File: config.mk
export PLATFORM = asap7
export DESIGN_NAME = serial_subtractor_flat
export DESIGN_NICKNAME = d
export VERILOG_FILES = /design/src/rtl/serial_subtractor_if.sv /design/src/rtl/serial_subtractor.sv /design/src/flat_wrapper.sv
export SDC_FILE = /design/constraint.sdc
export NUM_CORES = 1
export LEC_CHECK = 0
export ABC_AREA = 1
export BUFFER_PORTS_ARGS = -buffer_cell BUFx3_ASAP7_75t_R
export CAP_MARGIN = 20
export CORE_MARGIN = 1
export CORE_UTILIZATION = 50
export CORNER = BC
export DETAILED_ROUTE_END_ITERATION = 8
export PLACE_DENSITY = 0.83
export SLEW_MARGIN = 5
export SYNTH_ARGS = -nofsm -noshare
export SYNTH_HDL_FRONTEND = slang
export SYNTH_SLANG_ARGS = --single-unit
File: constraint.sdc
# times in ps, capacitances in fF
create_clock -name clk -period 130 [get_ports clk]
set_input_delay 6.5 -clock clk [delete_from_list [all_inputs] [get_ports clk]]
set_output_delay 6.5 -clock clk [all_outputs]
set_load 2 [all_outputs]
File: src/rtl/serial_subtractor_if.sv
// serial_subtractor_if: request/result bundle for the bit-serial subtractor
//   master drives start, a, b, borrow_in; slave drives busy, done, diff,
//   borrow_out, diff_bit, diff_bit_valid
interface serial_subtractor_if #(parameter int WIDTH = 8);
    logic             start;
    logic [WIDTH-1:0] a;
    logic [WIDTH-1:0] b;
    logic             borrow_in;
    logic             busy;
    logic             done;
    logic [WIDTH-1:0] diff;
    logic             borrow_out;
    logic             diff_bit;
    logic             diff_bit_valid;
    modport master (
        output start, a, b, borrow_in,
        input  busy, done, diff, borrow_out, diff_bit, diff_bit_valid
    );
    modport slave (
        input  start, a, b, borrow_in,
        output busy, done, diff, borrow_out, diff_bit, diff_bit_valid
    );
endinterface

File: src/rtl/serial_subtractor.sv
// serial_subtractor: LSB-first bit-serial a - b - borrow_in with one full-subtractor cell
//   clk, rst (sync active-high), bus (slave): start/a/b/borrow_in in,
//   busy/done/diff/borrow_out/diff_bit/diff_bit_valid out
module serial_subtractor #(
    parameter int WIDTH = 8
) (
    input logic                clk,
    input logic                rst,
    serial_subtractor_if.slave bus
);
    typedef enum logic [1:0] {IDLE, RUN, DONE} state_t;
    localparam int CW = $clog2(WIDTH);
    state_t           state_q, state_d;
    logic [WIDTH-1:0] a_q, a_d, b_q, b_d, diff_q, diff_d;
    logic [CW-1:0]    cnt_q, cnt_d;
    logic             w_q, w_d, bout_q, bout_d, bit_q, bit_d, vld_q, vld_d;
    logic             d, w_nx, last;
    always_comb begin
        d       = a_q[0] ^ b_q[0] ^ w_q;
        w_nx    = (~a_q[0] & b_q[0]) | (~(a_q[0] ^ b_q[0]) & w_q);
        last    = cnt_q == CW'(WIDTH - 1);
        state_d = state_q;
        a_d     = a_q;
        b_d     = b_q;
        w_d     = w_q;
        cnt_d   = cnt_q;
        diff_d  = diff_q;
        bout_d  = bout_q;
        bit_d   = 1'b0;
        vld_d   = 1'b0;
        case (state_q)
            IDLE: if (bus.start) begin
                state_d = RUN;
                a_d     = bus.a;
                b_d     = bus.b;
                w_d     = bus.borrow_in;
                cnt_d   = '0;
            end
            RUN: begin
                // minuend register doubles as the difference accumulator
                a_d   = {d, a_q[WIDTH-1:1]};
                b_d   = b_q >> 1;
                w_d   = w_nx;
                cnt_d = cnt_q + 1'b1;
                bit_d = d;
                vld_d = 1'b1;
                if (last) begin
                    state_d = DONE;
                    diff_d  = {d, a_q[WIDTH-1:1]};
                    bout_d  = w_nx;
                end
            end
            default: state_d = IDLE;
        endcase
    end
    always_ff @(posedge clk) begin
        if (rst) begin
            state_q <= IDLE;
            a_q     <= '0;
            b_q     <= '0;
            w_q     <= 1'b0;
            cnt_q   <= '0;
            diff_q  <= '0;
            bout_q  <= 1'b0;
            bit_q   <= 1'b0;
            vld_q   <= 1'b0;
        end else begin
            state_q <= state_d;
            a_q     <= a_d;
            b_q     <= b_d;
            w_q     <= w_d;
            cnt_q   <= cnt_d;
            diff_q  <= diff_d;
            bout_q  <= bout_d;
            bit_q   <= bit_d;
            vld_q   <= vld_d;
        end
    end
    assign bus.busy           = state_q == RUN;
    assign bus.done           = state_q == DONE;
    assign bus.diff           = diff_q;
    assign bus.borrow_out     = bout_q;
    assign bus.diff_bit       = bit_q;
    assign bus.diff_bit_valid = vld_q;
endmodule
File: src/flat_wrapper.sv
// flat-port wrapper written by rule: the top's interface ports become plain ports
module serial_subtractor_flat 
#(
    parameter int WIDTH = 8
)
  (clk, rst, bus_start, bus_a, bus_b, bus_borrow_in, bus_busy, bus_done, bus_diff, bus_borrow_out, bus_diff_bit, bus_diff_bit_valid);
  serial_subtractor_if #(.WIDTH(WIDTH)) bus_i ();
  input logic clk;
  input logic rst;
  input wire logic [$bits(bus_i.start)-1:0] bus_start;
  input wire logic [$bits(bus_i.a)-1:0] bus_a;
  input wire logic [$bits(bus_i.b)-1:0] bus_b;
  input wire logic [$bits(bus_i.borrow_in)-1:0] bus_borrow_in;
  output wire logic [$bits(bus_i.busy)-1:0] bus_busy;
  output wire logic [$bits(bus_i.done)-1:0] bus_done;
  output wire logic [$bits(bus_i.diff)-1:0] bus_diff;
  output wire logic [$bits(bus_i.borrow_out)-1:0] bus_borrow_out;
  output wire logic [$bits(bus_i.diff_bit)-1:0] bus_diff_bit;
  output wire logic [$bits(bus_i.diff_bit_valid)-1:0] bus_diff_bit_valid;
  assign bus_i.start = bus_start;
  assign bus_i.a = bus_a;
  assign bus_i.b = bus_b;
  assign bus_i.borrow_in = bus_borrow_in;
  assign bus_busy = bus_i.busy;
  assign bus_done = bus_i.done;
  assign bus_diff = bus_i.diff;
  assign bus_borrow_out = bus_i.borrow_out;
  assign bus_diff_bit = bus_i.diff_bit;
  assign bus_diff_bit_valid = bus_i.diff_bit_valid;
  serial_subtractor #(.WIDTH(WIDTH)) u_core (.clk(clk), .rst(rst), .bus(bus_i));
endmodule
==> tab_implementation.tex, run 1 <==
\begin{tabular}{lr}
\hline
Metric & Value \\
\hline
\multicolumn{2}{l}{\textbf{Outcome}} \\
\quad Status & finished with violations \\
\quad Violated checks & setup timing \\
\multicolumn{2}{l}{\textbf{Layout}} \\
\quad Share of layout cells above drive strength 1 & between 40\% and 50\% \\
\quad Final net count & 334 \\
\quad Filler cell count & roughly 240 \\
\quad Final cell count without fillers & approximately 370 \\
\quad Total area of multi-input combinational cells & approximately 17 sq um \\
\quad Area Growth Syn to Fin & 40.9\% \\
\quad Number of inserted diodes & 0 \\
\quad Register area & 9.64 sq um \\
\multicolumn{2}{l}{\textbf{Place}} \\
\quad Worst-case setup slack after placement & -19.9 ps \\
\quad Instance count after placement with tap cells included & between 300 and 400 \\
\quad HPWL reported at the end of detailed placement & 368 um \\
\quad PortBufs & 32 \\
\quad Final RePlAce weighted congestion & between 0.4 and 0.5 \\
\multicolumn{2}{l}{\textbf{CTS}} \\
\quad Htree depth & 2 \\
\quad Clock-pin slew of the registers on the worst-case setup and hold paths & between 20 and 30 ps \\
\quad Number of buffers added by the clock tree synthesis step & 5 \\
\quad Number of sinks driven by the clock tree & 33 \\
\quad Clock Latency Late Sink & between 30 and 40 ps \\
\quad Clock tree from TritonCTS & done \\
\quad Clock Tree Buf Depth & 2 \\
\quad Clk root buf & BUFx2\_ASAP7\_75t\_R \\
\multicolumn{2}{l}{\textbf{Critical path}} \\
\quad Critical path startpoint category & flop \\
\quad Kind of end point of the critical path & flop \\
\quad Crit path DAT & around 180 ps \\
\quad Required time of the critical path & 156 ps \\
\quad Crit path max fanout & 5 \\
\quad Startpoint-to-endpoint class of the critical path & reg2reg \\
\multicolumn{2}{l}{\textbf{Synthesis}} \\
\quad Cell variety after synth & 24 \\
\quad Sequential area share after synthesis & between 30\% and 40\% \\
\quad Post-synth net total & approximately 250 \\
\quad Synth warn & 1 \\
\quad Seq cells post-synth & 33 \\
\quad Summed instance area of the synthesized netlist & approximately 29 sq um \\
\quad Cell count after synthesis & roughly 230 \\
\quad Post-synthesis average cell area & approximately 0.13 sq um \\
\multicolumn{2}{l}{\textbf{Die}} \\
\quad Die area & around 90 sq um \\
\quad Io pins & 33 \\
\quad Core footprint & about 55 sq um \\
\quad Die height & $\sim$9.6 um \\
\quad \# rows & 27 \\
\quad Initial core utilization & roughly 52\% \\
\quad DIE WIDTH & roughly 9.6 um \\
\multicolumn{2}{l}{\textbf{Pwr}} \\
\quad Part of the total power dissipated in combinational logic & between 30\% and 40\% \\
\quad Internal & $\sim$670 uW \\
\quad Net switching power of the design & $\sim$330 uW \\
\quad Maximum vdd drop & between 6 and 7 mV \\
\quad Part of the power in the clock network & between 20 and 30\% \\
\quad Sequential fraction of design power & a little over two fifths \\
\quad Share of total power consumed by net switching & between 30\% and 40\% \\
\quad Pwr dens & between 20000 and 25000 nW/um\^{}2 \\
\quad Static leakage & roughly 26 nW \\
\multicolumn{2}{l}{\textbf{Flow run}} \\
\quad Max-cap violations & 0 \\
\multicolumn{2}{l}{\textbf{Global routing}} \\
\quad Total grt overflow & 0 \\
\quad Wire length of the first global-routing pass & between 900 and 1000 um \\
\quad Maximum number of pins on one net before global-route repair & 32 \\
\quad Total global routing track utilization & 8.29\% \\
\quad Via count of the first global-routing pass & between 2000 and 2500 \\
\multicolumn{2}{l}{\textbf{Detailed routing}} \\
\quad Vias after detailed routing & roughly 2100 \\
\quad Iteration count of the initial detailed-routing pass & 3 \\
\quad WL per Instance & about 1.6 um \\
\quad DRC Markers & 0 \\
\quad DRC violation total after the first TritonRoute iteration & 12 \\
\quad Total wire length after detailed routing & a little under 600 um \\
\quad Avg Vias per Cell & 5.72 \\
\quad Count of nets left with antenna violations after detail routing & 0 \\
\multicolumn{2}{l}{\textbf{STA}} \\
\quad Total negative slack for setup checks & -784 ps \\
\quad Final Max Slew Viols & 0 \\
\quad Final count of hold timing violations & 0 \\
\quad Post-layout min period & 158 ps \\
\quad Unrepaired setup endpoints after global routing & true \\
\quad Clk\_skew & 3.76 ps \\
\quad Count of final setup violators & 35 \\
\quad Part of the cycle the worst path needs & 122\% \\
\quad Min setup slack post-route & -28.4 ps \\
\quad Max transition margin & between 70\% and 80\% \\
\quad Timing-limited maximum frequency & roughly 6.3 GHz \\
\quad Slew of the pin with the lowest slew margin & approximately 86 ps \\
\multicolumn{2}{l}{\textbf{Min path}} \\
\quad Worst min path class & in2reg \\
\hline
\end{tabular}
[synth_stat cells]
cell	instances	share of area [%]
AND2x2_ASAP7_75t_R	1	0.30
AND3x1_ASAP7_75t_R	1	0.30
AO21x1_ASAP7_75t_R	7	2.1
AO21x2_ASAP7_75t_R	9	3.2
AOI211x1_ASAP7_75t_R	8	4.9
AOI21x1_ASAP7_75t_R	23	9.3
BUFx12f_ASAP7_75t_R	1	0.91
BUFx2_ASAP7_75t_R	6	1.5
BUFx3_ASAP7_75t_R	5	1.5
BUFx4f_ASAP7_75t_R	1	0.41
BUFx6f_ASAP7_75t_R	3	1.5
DFFHQNx1_ASAP7_75t_R	33	33
FAx1_ASAP7_75t_R	1	0.71
INVx1_ASAP7_75t_R	42	6.4
INVx4_ASAP7_75t_R	1	0.30
INVx5_ASAP7_75t_R	1	0.35
NAND2x1_ASAP7_75t_R	14	4.3
NAND2x2_ASAP7_75t_R	2	1.0
NAND3x1_ASAP7_75t_R	10	5.6
NOR2x1_ASAP7_75t_R	28	8.5
NOR2x2_ASAP7_75t_R	9	4.6
NOR3x1_ASAP7_75t_R	1	0.56
OA21x2_ASAP7_75t_R	2	0.71
OAI21x1_ASAP7_75t_R	19	7.7
[what timing repair did]
action,in CTS,in global routing
resized for setup,13,7
pin swaps,11,5
gates cloned,1,0
hold endpoints to repair,27,0
setup buffers,12,1
endpoints found under the setup margin,33,35
hold buffers,25,0
[layout by cell type (no fill, tap or decap), types with 2 or more instances in the layout]
cell | synthesis | layout
NAND2x2_ASAP7_75t_R | 2 | 4
INVx1_ASAP7_75t_R | 42 | 42
AO21x1_ASAP7_75t_R | 7 | 7
AOI21x1_ASAP7_75t_R | 23 | 23
NAND2x1_ASAP7_75t_R | 14 | 12
BUFx2_ASAP7_75t_R | 6 | 30
BUFx12f_ASAP7_75t_R | 1 | 3
NAND3x2_ASAP7_75t_R | 0 | 8
DFFHQNx1_ASAP7_75t_R | 33 | 32
NAND3x1_ASAP7_75t_R | 10 | 2
BUFx6f_ASAP7_75t_R | 3 | 14
AOI211x1_ASAP7_75t_R | 8 | 8
OA21x2_ASAP7_75t_R | 2 | 2
OAI21x1_ASAP7_75t_R | 19 | 19
AO21x2_ASAP7_75t_R | 9 | 9
INVx3_ASAP7_75t_R | 0 | 2
BUFx3_ASAP7_75t_R | 5 | 49
BUFx4f_ASAP7_75t_R | 1 | 2
NOR2x1_ASAP7_75t_R | 28 | 22
NOR2x2_ASAP7_75t_R | 9 | 15
[area by class of cell]
| class | count | area share (%) |
|---|---|---|
| Tap cell | 54 | 3.88 |
| Multi-Input combinational cell | 135 | 41.8 |
| Timing Repair Buffer | 94 | 23.7 |
| Sequential cell | 33 | 23.8 |
| Inverter | 44 | 5.00 |
| Clock buffer | 6 | 1.47 |
| Clock inverter | 2 | 0.359 |
[critical path, cell delays in order (launching register included)]
cell                  delay (ps)
DFFHQNx2_ASAP7_75t_R          55
BUFx6f_ASAP7_75t_R            18
BUFx6f_ASAP7_75t_R            12
NAND2x2_ASAP7_75t_R            9
BUFx6f_ASAP7_75t_R            17
BUFx12f_ASAP7_75t_R           14
OAI21x1_ASAP7_75t_R            8
AOI21x1_ASAP7_75t_R           10
[metal layers]
layer	GRT usage [%]	vias to the layer above	wire length, um
M5	3.14	0	24
M6	0	0	0
M1	-	874	-
M7	0	-	0
M4	3.15	21	45
M3	17.0	91	301
M2	17.1	1119	210
[registers in the layout, indices dropped and copies added (netlist names), 2 cells and up]
name and flops:
u_core.bus.diff 8, u_core.cnt_q 3, u_core.state_q 2, u_core.a_q 8
u_core.b_q 8
[power by group through the flow]
stage	logic (mW)	registers, mW	clock network [mW]
global placement	0.252	0.440	0
finish	0.310	0.427	0.258
global route	0.321	0.428	0.268
detailed placement	0.254	0.440	0
floorplan	0.205	0.437	0
CTS	0.298	0.426	0.258
[cell families (layout without fill, tap and decap cells)]
kind of cell	count (synthesis)	in the layout	synth area share, %
simple gates	66	66	25.1
compound gates	68	68	27.9
flops	33	33	33.4
fa+ha+maj	1	1	0.709
buf+inv	60	146	12.9
[final timing paths]
kind,from,cells after the start,end,slack [ps]
max,u_core.state_q[1],7,u_core.bus.diff[7],-28
min,bus_a[1],6,u_core.a_q[1],2
max reg2reg,u_core.state_q[1],7,u_core.bus.diff[7],-28
min reg2reg,u_core.bus.diff[4],3,u_core.bus.diff[4],44
[metrics by stage]
step / power (mW) / util (%) / hold WS [ps] / area, sq um
after floorplan: 0.641 / - / 11.2 / 30.3
after global placement: 0.692 / 64.6 / 23.3 / 35.6
after detailed placement: 0.694 / 64.6 / 23.4 / 35.6
after CTS: 0.981 / 72.5 / 0.204 / 40.0
after global routing: 1.02 / 73.6 / 1.74 / 40.6
final: 0.995 / 73.6 / 2.42 / 40.6
(Power assumes the default switching activity.)
==> inputs of run 2 (changes only) <==
--- a/config.mk
+++ b/config.mk
@@ -13,6 +13,7 @@
 export CORNER = BC
 export DETAILED_ROUTE_END_ITERATION = 8
 export PLACE_DENSITY = 0.83
+export SETUP_SLACK_MARGIN = 30.0
 export SLEW_MARGIN = 5
 export SYNTH_ARGS = -nofsm -noshare
 export SYNTH_HDL_FRONTEND = slang
==> run 2 against run 1 <==
The run still ends with setup timing unresolved. Sequential share of layout area decreased by 1.3 points. Final cell count increased by 6.5%. Die area unchanged. Clock power increased by 7%. Non-clock buffer count increased by 24. Register-to-register slack improved by 6 ps. Total power increased by 3.0%. First-iteration DRC count increased by 83%. Largest power group unchanged. Highest routed layer unchanged.
==> tab_implementation.tex, run 2 (synthesized netlist as in run 1, its figures left out) <==
\begin{tabular}{lr}
\hline
Metric & Value \\
\hline
\multicolumn{2}{l}{\textbf{Outcome}} \\
\quad Status & finished with violations \\
\quad Violated checks & setup timing \\
\multicolumn{2}{l}{\textbf{Detailed routing}} \\
\quad Iteration count of the initial detailed-routing pass & 3 \\
\quad WL per Instance & $\sim$1.5 um \\
\quad Vias after detailed routing & 2192 \\
\quad Avg Vias per Cell & approximately 5.6 \\
\quad DRC Markers & 0 \\
\quad M3 routed WL & roughly 320 um \\
\quad Length of routed wiring on M2 & 208 um \\
\quad Total wire length after detailed routing & between 500 and 600 um \\
\quad DRC violation total after the first TritonRoute iteration & 22 \\
\quad Count of nets left with antenna violations after detail routing & 0 \\
\quad M4 Routed Length & 42 um \\
\multicolumn{2}{l}{\textbf{Critical path}} \\
\quad Slack of the worst reg-to-reg path & -23 ps \\
\quad Critical path startpoint category & flop \\
\quad Crit path DAT & around 180 ps \\
\quad End point of the critical path & u\_core.bus.diff[2] \\
\quad Worst Reg-to-Reg Cells & 6 \\
\quad Destination of the worst register-to-register timing path & u\_core.bus.diff[2] \\
\quad Required time of the critical path & about 160 ps \\
\quad Kind of end point of the critical path & flop \\
\quad RR Startpoint & u\_core.state\_q[1] \\
\quad Crit. Startpoint & u\_core.state\_q[1] \\
\quad Startpoint-to-endpoint class of the critical path & reg2reg \\
\quad Crit path max fanout & 6 \\
\multicolumn{2}{l}{\textbf{Die}} \\
\quad Io pins & 33 \\
\quad DIE WIDTH & approximately 9.6 um \\
\quad Die area & between 90 and 100 sq um \\
\quad Core footprint & between 50 and 60 sq um \\
\quad \# rows & 27 \\
\quad Initial core utilization & about 52\% \\
\quad Die height & between 9 and 10 um \\
\multicolumn{2}{l}{\textbf{STA}} \\
\quad Final Max Slew Viols & 0 \\
\quad Unrepaired setup endpoints after global routing & true \\
\quad Count of final setup violators & 35 \\
\quad Final count of hold timing violations & 0 \\
\quad Timing-limited maximum frequency & around 6.5 GHz \\
\quad Max transition margin & around three quarters \\
\quad Min setup slack post-route & -22.7 ps \\
\quad Part of the cycle the worst path needs & 117\% \\
\quad Clk\_skew & about 3.6 ps \\
\quad Post-layout min period & 153 ps \\
\quad Slew of the pin with the lowest slew margin & between 80 and 90 ps \\
\multicolumn{2}{l}{\textbf{CTS}} \\
\quad Clock Latency Late Sink & 38 ps \\
\quad Number of buffers added by the clock tree synthesis step & 5 \\
\quad Htree depth & 2 \\
\quad Clk root buf & BUFx2\_ASAP7\_75t\_R \\
\quad Clock tree from TritonCTS & done \\
\quad Clock-pin slew of the registers on the worst-case setup and hold paths & 25 ps \\
\quad Number of sinks driven by the clock tree & 33 \\
\quad Clock Tree Buf Depth & 2 \\
\multicolumn{2}{l}{\textbf{Place}} \\
\quad Worst-case setup slack after placement & -15.6 ps \\
\quad Final RePlAce weighted congestion & between 0.5 and 0.6 \\
\quad HPWL reported at the end of detailed placement & approximately 380 um \\
\quad PortBufs & 32 \\
\multicolumn{2}{l}{\textbf{Global routing}} \\
\quad Maximum number of pins on one net before global-route repair & 32 \\
\quad Via count of the first global-routing pass & between 2000 and 2500 \\
\quad Total global routing track utilization & under 10\% \\
\quad Wire length of the first global-routing pass & 971 um \\
\quad Total grt overflow & 0 \\
\multicolumn{2}{l}{\textbf{Layout}} \\
\quad Commonest cells after routing, fill and taps aside & BUFx3\_ASAP7\_75t\_R (75), INVx1\_ASAP7\_75t\_R (39), DFFHQNx1\_ASAP7\_75t\_R (32) \\
\quad Most frequent standard cell in the layout excluding fill and tap cells & BUFx3\_ASAP7\_75t\_R \\
\quad Share of layout cells above drive strength 1 & a little over half \\
\quad Number of inserted diodes & 0 \\
\quad Final net count & 358 \\
\quad Area Growth Syn to Fin & 49.2\% \\
\multicolumn{2}{l}{\textbf{Min path}} \\
\quad Worst min path class & in2reg \\
\multicolumn{2}{l}{\textbf{Pwr}} \\
\quad Static leakage & around 29 nW \\
\quad Post-layout power & between 1 and 1.5 mW \\
\quad Pwr dens & about 24000 nW/um\^{}2 \\
\quad Maximum vdd drop & between 5 and 6 mV \\
\multicolumn{2}{l}{\textbf{Flow run}} \\
\quad Max-cap violations & 0 \\
\hline
\end{tabular}
==> run 2: changes by cell type in the layout (fill, tap and decap cells not counted), moves of 2 or more <==
cell / delta
NOR2x2_ASAP7_75t_R: +4
BUFx6f_ASAP7_75t_R: +7
NOR2x1_ASAP7_75t_R: -4
BUFx3_ASAP7_75t_R: +26
INVx2_ASAP7_75t_R: +3
BUFx12f_ASAP7_75t_R: -2
INVx3_ASAP7_75t_R: -2
BUFx2_ASAP7_75t_R: -5
INVx1_ASAP7_75t_R: -3
==> run 2: timing repair <==
action,CTS,global route
setup endpoints to repair,46,46
setup buffers,17,15
hold endpoints to repair,27,0
gates cloned,4,0
gates resized for setup,29,3
hold buffers,20,0
pin swaps,13,6
==> run 2: through the flow <==
| stage | std cells | area, sq um | util [%] | hold slack [ps] | setup TNS, ps |
|---|---|---|---|---|---|
| after floorplan | 228 | 30.7 | - | 11.2 | -389 |
| after global placement | 328 | 36.2 | 65.7 | 23.1 | -237 |
| after detailed placement | 328 | 36.2 | 65.7 | 23.4 | -267 |
| after CTS | 377 | 41.6 | 75.4 | 0.552 | -514 |
| after global routing | 392 | 43.0 | 78.0 | 0.718 | -731 |
| final | 392 | 43.0 | 78.0 | 1.84 | -622 |
==> run 2: how the worst min path moves through the flow <==
stage,depth (start not counted),endpoint,from
finish,6,u_core.a_q[1],bus_a[1]
global route,6,u_core.a_q[1],bus_a[1]
CTS,6,u_core.a_q[1],bus_a[1]
detailed placement,3,u_core.b_q[7],bus_b[7]
global placement,3,u_core.b_q[7],bus_b[7]
floorplan,2,u_core.b_q[7],bus_b[7]
==> run 2: final cells by class <==
cell class | count | area (sq um)
tap | 54 | 1.57
timing repair buffer | 118 | 11.5
sequential | 33 | 9.64
multi-input combinational | 135 | 17.4
fill | 235 | 12.1
inverter | 44 | 2.07
clock buffer | 8 | 0.831
==> run 2: worst max-delay path, cell delays in order (launching register included) <==
cell                  delay, ps
DFFHQNx2_ASAP7_75t_R         56
BUFx6f_ASAP7_75t_R           19
BUFx6f_ASAP7_75t_R           12
NAND2x2_ASAP7_75t_R          13
BUFx6f_ASAP7_75t_R           19
OAI21x1_ASAP7_75t_R           9
AOI21x1_ASAP7_75t_R           9
==> run 2: per-layer routing <==
| layer | GRT usage, % | vias to the layer above | share of wire [%] |
|---|---|---|---|
| M7 | 0 | - | 0 |
| M2 | 18.1 | 1172 | 36 |
| M6 | 0 | 0 | 0 |
| M5 | 2.95 | 0 | 2.9 |
| M3 | 17.8 | 82 | 54 |
| M4 | 2.60 | 19 | 7.2 |
| M1 | - | 919 | - |
==> run 2: power breakdown <==
group	internal [mW]	leakage (nW)	switching (mW)
clock network	0.140	0.620	0.136
registers	0.409	5.40	0.0204
logic	0.153	22.6	0.167
==> inputs of run 3 (changes only) <==
==> constraint.sdc (replaced) <==
# times in ps, capacitances in fF
create_clock -name clk -period 130 [get_ports clk]
set_input_delay 19.5 -clock clk [delete_from_list [all_inputs] [get_ports clk]]
set_output_delay 19.5 -clock clk [all_outputs]
set_load 2 [all_outputs]
==> run 3 against run 2 <==
The run still ends with setup timing unresolved. Routed wire length shrank 0.34%. Largest cell class unchanged. First-iteration DRC count grew 50%. Clock-buffer cell count shrank 1. Maximum frequency shrank 4.9%. Critical path depth shrank 2. Critical path type is now reg2out. Core utilization shrank 1.9 points. Highest routed layer unchanged. Via count shrank 0.59%. Critical endpoint is now bus_busy. Final cell count shrank 5.9%. Clock skew shrank 0.50 ps. Sequential cell count is the same. Worst hold slack gained 0.62 ps. Global-route usage shrank 0.21 points.
==> tab_implementation.tex, run 3 (synthesized netlist as in run 1, its figures left out) <==
\begin{tabular}{lr}
\hline
Metric & Value \\
\hline
\multicolumn{2}{l}{\textbf{Global routing}} \\
\quad Total grt overflow & 0 \\
\quad Wire length of the first global-routing pass & approximately 950 um \\
\quad Total global routing track utilization & under 10\% \\
\quad Via count of the first global-routing pass & around 2100 \\
\quad Maximum number of pins on one net before global-route repair & 30 \\
\multicolumn{2}{l}{\textbf{Outcome}} \\
\quad Status & finished with violations \\
\quad Violated checks & setup timing \\
\multicolumn{2}{l}{\textbf{Detailed routing}} \\
\quad DRC Markers & 0 \\
\quad Iteration count of the initial detailed-routing pass & 2 \\
\quad Avg Vias per Cell & just under 6 \\
\quad Count of nets left with antenna violations after detail routing & 0 \\
\quad Vias after detailed routing & around 2200 \\
\quad WL per Instance & 1.58 um \\
\quad DRC violation total after the first TritonRoute iteration & 33 \\
\quad Total wire length after detailed routing & 583 um \\
\multicolumn{2}{l}{\textbf{Pwr}} \\
\quad Post-layout power & 953 uW \\
\quad Maximum vdd drop & between 6 and 7 mV \\
\quad Pwr dens & between 20000 and 25000 nW/um\^{}2 \\
\quad Static leakage & 28.1 nW \\
\multicolumn{2}{l}{\textbf{Critical path}} \\
\quad Startpoint-to-endpoint class of the critical path & reg2out \\
\quad Critical path startpoint category & flop \\
\quad Crit path DAT & 141 ps \\
\quad Top Family by Delay on Critical Path & flip-flops \\
\quad Number of buffers and inverters on the critical path & 3 \\
\quad Delay contributed by the slowest stage of the critical path & 54 ps \\
\quad Cell with the largest stage delay on the worst path & DFFHQNx2\_ASAP7\_75t\_R \\
\quad Series of cell instances along the critical path & INVx4 > NOR2x2 > BUFx12f > BUFx6f \\
\quad Required time of the critical path & around 110 ps \\
\quad Crit path max fanout & 4 \\
\quad Kind of end point of the critical path & primary output \\
\multicolumn{2}{l}{\textbf{STA}} \\
\quad Part of the cycle the worst path needs & 124\% \\
\quad Max transition margin & 76.5\% \\
\quad Slew of the pin with the lowest slew margin & 75.3 ps \\
\quad Total negative slack for setup checks & -676 ps \\
\quad Min setup slack post-route & -30.6 ps \\
\quad Count of final setup violators & 34 \\
\quad Unrepaired setup endpoints after global routing & true \\
\quad Timing-limited maximum frequency & about 6.2 GHz \\
\quad Clk\_skew & approximately 3.1 ps \\
\quad Final Max Slew Viols & 0 \\
\quad Post-layout min period & roughly 160 ps \\
\quad Final count of hold timing violations & 0 \\
\multicolumn{2}{l}{\textbf{Die}} \\
\quad Die area & around 90 sq um \\
\quad Core footprint & about 55 sq um \\
\quad Die height & $\sim$9.6 um \\
\quad Io pins & 33 \\
\quad \# rows & 27 \\
\quad DIE WIDTH & between 9 and 10 um \\
\quad Initial core utilization & about 52\% \\
\multicolumn{2}{l}{\textbf{Place}} \\
\quad HPWL reported at the end of detailed placement & between 300 and 400 um \\
\quad PortBufs & 32 \\
\quad Instance count after placement with tap cells included & approximately 330 \\
\quad Post-DP Area & around 36 sq um \\
\quad Final RePlAce weighted congestion & between 0.5 and 0.6 \\
\multicolumn{2}{l}{\textbf{Layout}} \\
\quad Share of layout cells above drive strength 1 & between 50\% and 60\% \\
\quad Final cell count without fillers & $\sim$370 \\
\quad Commonest cells after routing, fill and taps aside & BUFx3\_ASAP7\_75t\_R (65), INVx1\_ASAP7\_75t\_R (37), DFFHQNx1\_ASAP7\_75t\_R (29) \\
\quad Final standard cell area without fillers & 41.9 sq um \\
\quad Total area of multi-input combinational cells & $\sim$18 sq um \\
\quad Final core area utilization & approximately three quarters \\
\quad Area Growth Syn to Fin & 45.6\% \\
\quad Number of inserted diodes & 0 \\
\quad Filler cell count & 247 \\
\quad Most frequent standard cell in the layout excluding fill and tap cells & BUFx3\_ASAP7\_75t\_R \\
\quad Register area & between 9 and 10 sq um \\
\quad Final net count & $\sim$340 \\
\multicolumn{2}{l}{\textbf{CTS}} \\
\quad Clock Tree Buf Depth & 2 \\
\quad Clk root buf & BUFx2\_ASAP7\_75t\_R \\
\quad Htree depth & 2 \\
\quad Number of buffers added by the clock tree synthesis step & 5 \\
\quad Clock tree from TritonCTS & done \\
\quad Clock Latency Late Sink & between 30 and 40 ps \\
\quad Number of sinks driven by the clock tree & 33 \\
\quad Clock-pin slew of the registers on the worst-case setup and hold paths & between 20 and 25 ps \\
\multicolumn{2}{l}{\textbf{Min path}} \\
\quad Worst min path class & in2reg \\
\multicolumn{2}{l}{\textbf{Flow run}} \\
\quad Max-cap violations & 0 \\
\hline
\end{tabular}
==> run 3: cell types whose count changed in the layout (fill, tap and decap cells not counted), sizes merged <==
cell / previous run / this run
BUF: 126 / 102
NAND2: 16 / 17
==> run 3: area by class of cell <==
class | instances | share of cell area (%)
clock buffer | 7 | 1.32
inverter | 44 | 5.01
multi-input combinational | 136 | 42.2
sequential | 33 | 23.1
tap | 54 | 3.76
timing repair buffer | 95 | 24.7
==> run 3: stage by stage <==
step	hold slack (ps)	setup WS, ps
after floorplan	24.2	-20.6
after global placement	36.1	-12.4
after detailed placement	36.6	-13.5
after CTS	4.11	-30.4
after global routing	1.66	-36.3
final	2.46	-30.6
==> run 3: where the power goes <==
group | total (mW) | internal (mW) | switching, mW
logic | 0.317 | 0.148 | 0.170
clock network | 0.207 | 0.0801 | 0.127
registers | 0.429 | 0.409 | 0.0197
total | 0.953 | 0.637 | 0.316
==> run 3: path summary, 6_finish.rpt <==
kind	startpoint	endpoint	slack, ps	cells after the start
worst min register to register	u_core.b_q[1]	u_core.b_q[1]	49	2
worst max register to register	u_core.state_q[1]	u_core.b_q[5]	-28	6
worst max-delay path	u_core.state_q[1]	bus_busy	-31	4
worst min-delay path	bus_a[0]	u_core.a_q[0]	2	5
==> run 3: repair_timing <==
item | CTS | global route
pin swaps | 16 | 11
gates resized for setup | 40 | 18
setup endpoints to repair | 46 | 46
cloned | 5 | 0
endpoints found under the hold margin | 1 | 0
setup buffers | 20 | 7
hold buffers | 1 | 0
==> run 3: layer usage <==
metal / track usage [%] / routed length (um) / vias to the layer above
M6: 0 / 0 / 0
M2: 17.4 / 213 / 1200
M1: - / - / 875
M7: 0 / 0 / -
M3: 17.6 / 299 / 83
M4: 3.01 / 49 / 21
M5: 2.48 / 20 / 0
==> run 3: worst register-to-register path, stage by stage (launching register included) <==
cell	delay, ps
DFFHQNx2_ASAP7_75t_R	53
BUFx6f_ASAP7_75t_R	17
BUFx6f_ASAP7_75t_R	11
OAI21x1_ASAP7_75t_R	17
BUFx6f_ASAP7_75t_R	23
AO21x2_ASAP7_75t_R	23
NOR2x2_ASAP7_75t_R	8
